### src/rtl/pipeline_control_unit_pkg.sv
// pipeline_control_unit_pkg: shared state/select types and forwarding helper
package pipeline_control_unit_pkg;
  typedef enum logic [1:0] {RUN, DRAIN, HALTED} pipe_ctrl_state_t;
  typedef enum logic [1:0] {
    FWD_REG  = 2'b00,
    FWD_MEM  = 2'b01,
    FWD_WB   = 2'b10,
    FWD_LOAD = 2'b11
  } fwd_sel_t;
  function automatic fwd_sel_t fwdSel(input logic [4:0] src, input logic [4:0] memRw, input logic memWen,
                                      input logic memLoad, input logic [4:0] wbRw, input logic wbWen);
    return (src == 5'd0) ? FWD_REG :
           (memWen && src == memRw) ? (memLoad ? FWD_LOAD : FWD_MEM) :
           (wbWen && src == wbRw) ? FWD_WB : FWD_REG;
  endfunction
endpackage

### src/rtl/pipeline_control_unit_forwarding.sv
// forwarding_unit: per-operand EX forwarding select, MEM producer beats WB
module forwarding_unit
  import pipeline_control_unit_pkg::*;
#(
  parameter int FWD_EN = 1
) (
  input  logic [4:0] ex_Rs,
  input  logic [4:0] ex_Rt,
  input  logic [4:0] mem_Rw,
  input  logic       mem_RegWEN,
  input  logic       mem_dREN,
  input  logic [4:0] wb_Rw,
  input  logic       wb_RegWEN,
  output fwd_sel_t   fwd_a,
  output fwd_sel_t   fwd_b
);
  // with forwarding disabled the operands always come from the register file
  always_comb begin
    fwd_a = (FWD_EN != 0) ? fwdSel(ex_Rs, mem_Rw, mem_RegWEN, mem_dREN, wb_Rw, wb_RegWEN) : FWD_REG;
    fwd_b = (FWD_EN != 0) ? fwdSel(ex_Rt, mem_Rw, mem_RegWEN, mem_dREN, wb_Rw, wb_RegWEN) : FWD_REG;
  end
endmodule

### src/rtl/pipeline_control_unit.sv
// pipeline_control_unit: latch enables/flushes, PC enable, halt drain FSM and stall counter
module pipeline_control_unit
  import pipeline_control_unit_pkg::*;
#(
  parameter int FWD_EN = 1,
  parameter int CNT_W  = 16
) (
  input  logic             CLK,
  input  logic             nRST,
  input  logic             ihit,
  input  logic             dhit,
  input  logic [4:0]       id_Rs,
  input  logic [4:0]       id_Rt,
  input  logic             id_uses_rs,
  input  logic             id_uses_rt,
  input  logic [4:0]       ex_Rs,
  input  logic [4:0]       ex_Rt,
  input  logic [4:0]       ex_Rw,
  input  logic             ex_RegWEN,
  input  logic             ex_dREN,
  input  logic             branch_taken,
  input  logic [4:0]       mem_Rw,
  input  logic             mem_RegWEN,
  input  logic             mem_dREN,
  input  logic             mem_dWEN,
  input  logic             mem_halt,
  input  logic [4:0]       wb_Rw,
  input  logic             wb_RegWEN,
  input  logic             wb_halt,
  output logic             pc_en,
  output logic             fd_en,
  output logic             de_en,
  output logic             em_en,
  output logic             mw_en,
  output logic             fd_flush,
  output logic             de_flush,
  output logic             em_flush,
  output logic [1:0]       fwd_a,
  output logic [1:0]       fwd_b,
  output logic             halt,
  output logic [CNT_W-1:0] stall_cnt
);
  pipe_ctrl_state_t state, nextState;
  logic dmemWait, useStall;
  function automatic logic idReads(input logic [4:0] rw, input logic wen);
    return wen && rw != 5'd0 && ((id_uses_rs && id_Rs == rw) || (id_uses_rt && id_Rt == rw));
  endfunction
  assign dmemWait = (mem_dREN | mem_dWEN) & ~dhit;
  assign useStall = idReads(ex_Rw, ex_RegWEN & ex_dREN) |
                    ((FWD_EN == 0) && (idReads(ex_Rw, ex_RegWEN) || idReads(mem_Rw, mem_RegWEN)));
  assign halt = (state == HALTED);
  forwarding_unit #(.FWD_EN(FWD_EN)) u_fwd (
    .ex_Rs(ex_Rs), .ex_Rt(ex_Rt), .mem_Rw(mem_Rw), .mem_RegWEN(mem_RegWEN),
    .mem_dREN(mem_dREN), .wb_Rw(wb_Rw), .wb_RegWEN(wb_RegWEN), .fwd_a(fwd_a), .fwd_b(fwd_b)
  );
  // state register
  always_ff @(posedge CLK or negedge nRST)
    if (!nRST) state <= RUN;
    else state <= nextState;
  // hazard priority chain in RUN; DRAIN keeps bubbling until the halt retires
  always_comb begin
    nextState = state;
    pc_en = ihit;
    {fd_en, de_en, em_en, mw_en} = 4'b1111;
    {fd_flush, de_flush, em_flush} = 3'b000;
    if (state == HALTED) begin
      pc_en = 1'b0;
      {fd_en, de_en, em_en, mw_en} = 4'b0000;
    end else if (state == DRAIN) begin
      pc_en = 1'b0;
      {fd_en, de_en, em_en, mw_en} = {4{~dmemWait}};
      {fd_flush, de_flush, em_flush} = 3'b111;
      nextState = wb_halt ? HALTED : DRAIN;
    end else begin
      if (dmemWait) begin
        pc_en = 1'b0;
        {fd_en, de_en, em_en, mw_en} = 4'b0000;
      end else if (branch_taken) begin
        pc_en = 1'b1;
        {fd_flush, de_flush} = 2'b11;
      end else if (useStall) begin
        pc_en = 1'b0;
        fd_en = 1'b0;
        de_flush = 1'b1;
      end else if (!ihit) begin
        fd_flush = 1'b1;
      end
      nextState = (mem_halt && !dmemWait) ? DRAIN : RUN;
    end
  end
  // saturating count of RUN cycles in which the PC is held
  always_ff @(posedge CLK or negedge nRST)
    if (!nRST) stall_cnt <= '0;
    else if (state == RUN && !pc_en && !(&stall_cnt)) stall_cnt <= stall_cnt + 1'b1;
endmodule

### config.mk
export PLATFORM = ihp-sg13g2
export DESIGN_NAME = pipeline_control_unit
export DESIGN_NICKNAME = d
export VERILOG_FILES = /design/src/rtl/pipeline_control_unit_pkg.sv /design/src/rtl/pipeline_control_unit_forwarding.sv /design/src/rtl/pipeline_control_unit.sv
export SDC_FILE = /design/constraint.sdc
export NUM_CORES = 1
export LEC_CHECK = 0
export ABC_AREA = 1
export ABC_CLOCK_PERIOD_IN_PS = 3400
export BUFFER_PORTS_ARGS = -buffer_cell sg13g2_buf_2
export CORE_UTILIZATION = 35
export CTS_BUF_LIST = sg13g2_buf_4
export CTS_CLUSTER_DIAMETER = 50
export CTS_CLUSTER_SIZE = 4
export DETAILED_ROUTE_END_ITERATION = 8
export GPL_TIMING_DRIVEN = 0
export MAX_ROUTING_LAYER = Metal4
export PLACE_DENSITY = 0.68
export SYNTH_ARGS = -nofsm -noshare
export SYNTH_HDL_FRONTEND = slang
export SYNTH_SLANG_ARGS = --single-unit
### constraint.sdc
create_clock -name CLK -period 3.4 [get_ports CLK]
set_clock_uncertainty 0.1 [all_clocks]
set_input_delay 0.17 -clock CLK [delete_from_list [all_inputs] [get_ports CLK]]
set_output_delay 0.17 -clock CLK [all_outputs]
set_load 0.01 [all_outputs]
==> results.toml <==
[sta]
drv_slew = 0
final_hold_viol_count = 0
min_period_ns = 2.14
tns_ns = 0
finalCritPeriodShare_pct = 63.0
rsz0062_at_grt = "false"
fanout_violations = 0
relSlewSlack_pct = 91.1
tightestPinTransition_ns = 0.224
setup_violations = 0
fmax_mhz = 467

[placement]
portBuffers = 78
hpwlAfterDp_um = 5690
place_inst = 304
gp_congestion = 0.749

[clock_tree]
htreeDepth = 2
cts_tree = "built"
clock-sinks = 18
root_buffer = "buf_4"
cts_resized = 0
clkSlewWorstSetupHoldPaths_ns = 0.04
hold_buffers = 0
cts_max_path_buffers = 2
post-cts-setup-buffers = 0
cts_buffers = 5
insertion_delay_ns = 0.18

[synth]
synth_ff_type = "dfrbpq_1"
syn_nets = 269
synth-seq-cells = 18
synthCells = 219
yosys_warnings = 1
postSynthAreaPerCell_um2 = 12.4
synthDistinctLibCells = 25
netlist_area_mm2 = 0.00271
yosysSeqAreaShare_pct = 32.5

[setup_path]
cp-end-kind = "flip-flop"
r2r_cells = 13
critPathRequiredTime_ns = 3.37
worstSetupStartpoint = "stall_cnt[0]$_DFFE_PN0P_"
crit_family = "simple AND/OR/NAND/NOR gates"
startpoint_type = "flip-flop"
cpPeakStageDelay_ns = 0.24
path_depth = 13
endpoint = "stall_cnt[12]$_DFFE_PN0P_"
worstReg2RegEnd = "stall_cnt[12]$_DFFE_PN0P_"
worstReg2RegStart = "stall_cnt[0]$_DFFE_PN0P_"
path_cells = "nand2_2 -> nor3_2 -> nand4_1 -> nor3_2 -> nand3_1 -> nor3_2 -> nand3_1 -> buf_4 -> buf_1 -> buf_8 -> buf_1 -> nand3_1 -> nand2_1"
cp_max_fo = 8
rrSetupSlack_ns = 1.26
worstPathArrival_ns = 2.11
criticalPathCategory = "flip-flop to flip-flop"
crit_path_top_delay_cell = "dfrbpq_1"
path_buf_inv = 4

[cells_and_area]
drive_gt1_share_pct = 29.6
final_util_pct = 49.0
final_common_cell = "buf_2"
area_delta_synth_final_pct = 31.0
antennaDiodeCount = 0
layout_common_cells = "79 x buf_2, 55 x nand2_1, 25 x nor2_1"
fin_nets = 361
fin_cells = 311

[route]
metal2_length_um = 3920
routed_wl_um = 6580
vias = 1621
metal3_length_um = 2540
drc = 0
antenna_left = 0
avgRoutedWirePerCell_um = 21.2
avgViaCountPerCell = 5.21
first_pass_iters = 4
drtIter0Drc = 65
wl_metal4_um = 126

[global_route]
grt_overflow = 0
grt_max_degree = 9
grt_pass1_vias = 1686
grt_usage_pct = 8.18
antenna_found_initial = 0
grt_pass1_wl_um = 10300

[power_and_ir_drop]
ir_drop_uv = 1730
power_density_mw_per_mm2 = 197
total_power_uw = 701
power_leakage_nw = 248

[run]
maxCapViolCount = 0

[die]
rows = 22
taps = 0
io_pins = 79
die_area_mm2 = 0.0151
start_util_pct = 37.4
fp.dieW_um = 123
coreArea_mm2 = 0.00726
die_h_um = 123

[run_status]
outcome = "complete, no violations"

[worst_hold_path]
hold_path.class = "input port to flip-flop"
## state kept, by name, indices dropped and copies added, names as in the netlist
signal     flops
stall_cnt     16
state          2
## metal layers
layer / up-vias / share of wire (%) / global-route usage (%)
Metal3: 28 / 39 / 8.36
Metal1: 903 / - / -
Metal2: 690 / 60 / 16.0
Metal4: 0 / 1.9 / 0.0917
Metal5: - / 0 / -
## cells in the mapped netlist (2+ instances only)
cell type / n / area [um2]
nand2_1: 55 / 399
a221oi_1: 3 / 43.5
buf_1: 2 / 14.5
nor3_1: 5 / 45.4
dfrbpq_1: 18 / 882
nand2_2: 2 / 21.8
nand4_1: 4 / 43.5
a21oi_1: 4 / 36.3
a21o_1: 2 / 25.4
inv_1: 20 / 109
nand2b_1: 8 / 72.6
xor2_1: 9 / 131
xnor2_1: 18 / 261
nand3_1: 21 / 191
nor3_2: 3 / 49.0
nor4_1: 3 / 32.7
nor2_1: 25 / 181
nor2b_1: 5 / 45.4
o21ai_1: 5 / 45.4
and2_1: 2 / 18.1
## where the power goes
| group | internal (mW) | switching (mW) | total, mW |
|---|---|---|---|
| sequential | 0.336 | 0.0194 | 0.355 |
| combinational | 0.108 | 0.134 | 0.242 |
| clock | 0.0557 | 0.0475 | 0.103 |
| total | 0.500 | 0.201 | 0.701 |
## stage by stage
step / area [um2] / setup slack [ns] / hold WS, ns
3_5_place_dp: 3470 / 1.22 / 0.193
2_1_floorplan: 2710 / 1.81 / 0.167
3_3_place_gp: 3420 / 1.59 / 0.187
5_1_grt: 3560 / 1.02 / 0.0780
4_1_cts: 3560 / 1.23 / 0.0735
6_report: 3560 / 1.26 / 0.0715
## kinds of logic (layout without fill, tap and decap cells)
kind of cell / count (synthesis) / in the layout / synth area share [%]
AND/OR/NAND/NOR: 134 / 134 / 40.8
XOR/XNOR: 27 / 27 / 14.4
buffers and inverters: 26 / 118 / 6.68
flip-flops: 18 / 18 / 32.5
AO/OA/AOI/OAI: 14 / 14 / 5.55
## worst min path at each step
stage	startpoint	cells past startpoint	endpoint	slack [ns]
3_3_place_gp	stall_cnt[7]$_DFFE_PN0P_	2	stall_cnt[7]$_DFFE_PN0P_	0.19
4_1_cts	mem_halt	3	state[0]$_DFFE_PN0N_	0.07
6_report	mem_halt	3	state[0]$_DFFE_PN0N_	0.07
2_1_floorplan	nRST	0	stall_cnt[0]$_DFFE_PN0P_	0.17
5_1_grt	mem_halt	3	state[0]$_DFFE_PN0N_	0.08
3_5_place_dp	stall_cnt[3]$_DFFE_PN0P_	2	stall_cnt[3]$_DFFE_PN0P_	0.19
## worst reg2reg max path, stage by stage, from the launching register on
cell	delay, ns
dfrbpq_1	0.24
nand2_2	0.10
nor3_2	0.10
nand4_1	0.19
nor3_2	0.19
nand3_1	0.22
nor3_2	0.15
nand3_1	0.10
buf_4	0.10
buf_1	0.17
buf_8	0.12
buf_1	0.14
nand3_1	0.07
nand2_1	0.06
## area by class of cell
type	instances	area, um2
inverters	21	120
plain buffers	5	61.7
flip-flops and latches	18	882
clock inverters	2	10.9
clock buffers	5	72.6
multi-input cells	175	1650
repair buffers	85	758
fillers	451	3710
(Power assumes the default switching activity.)
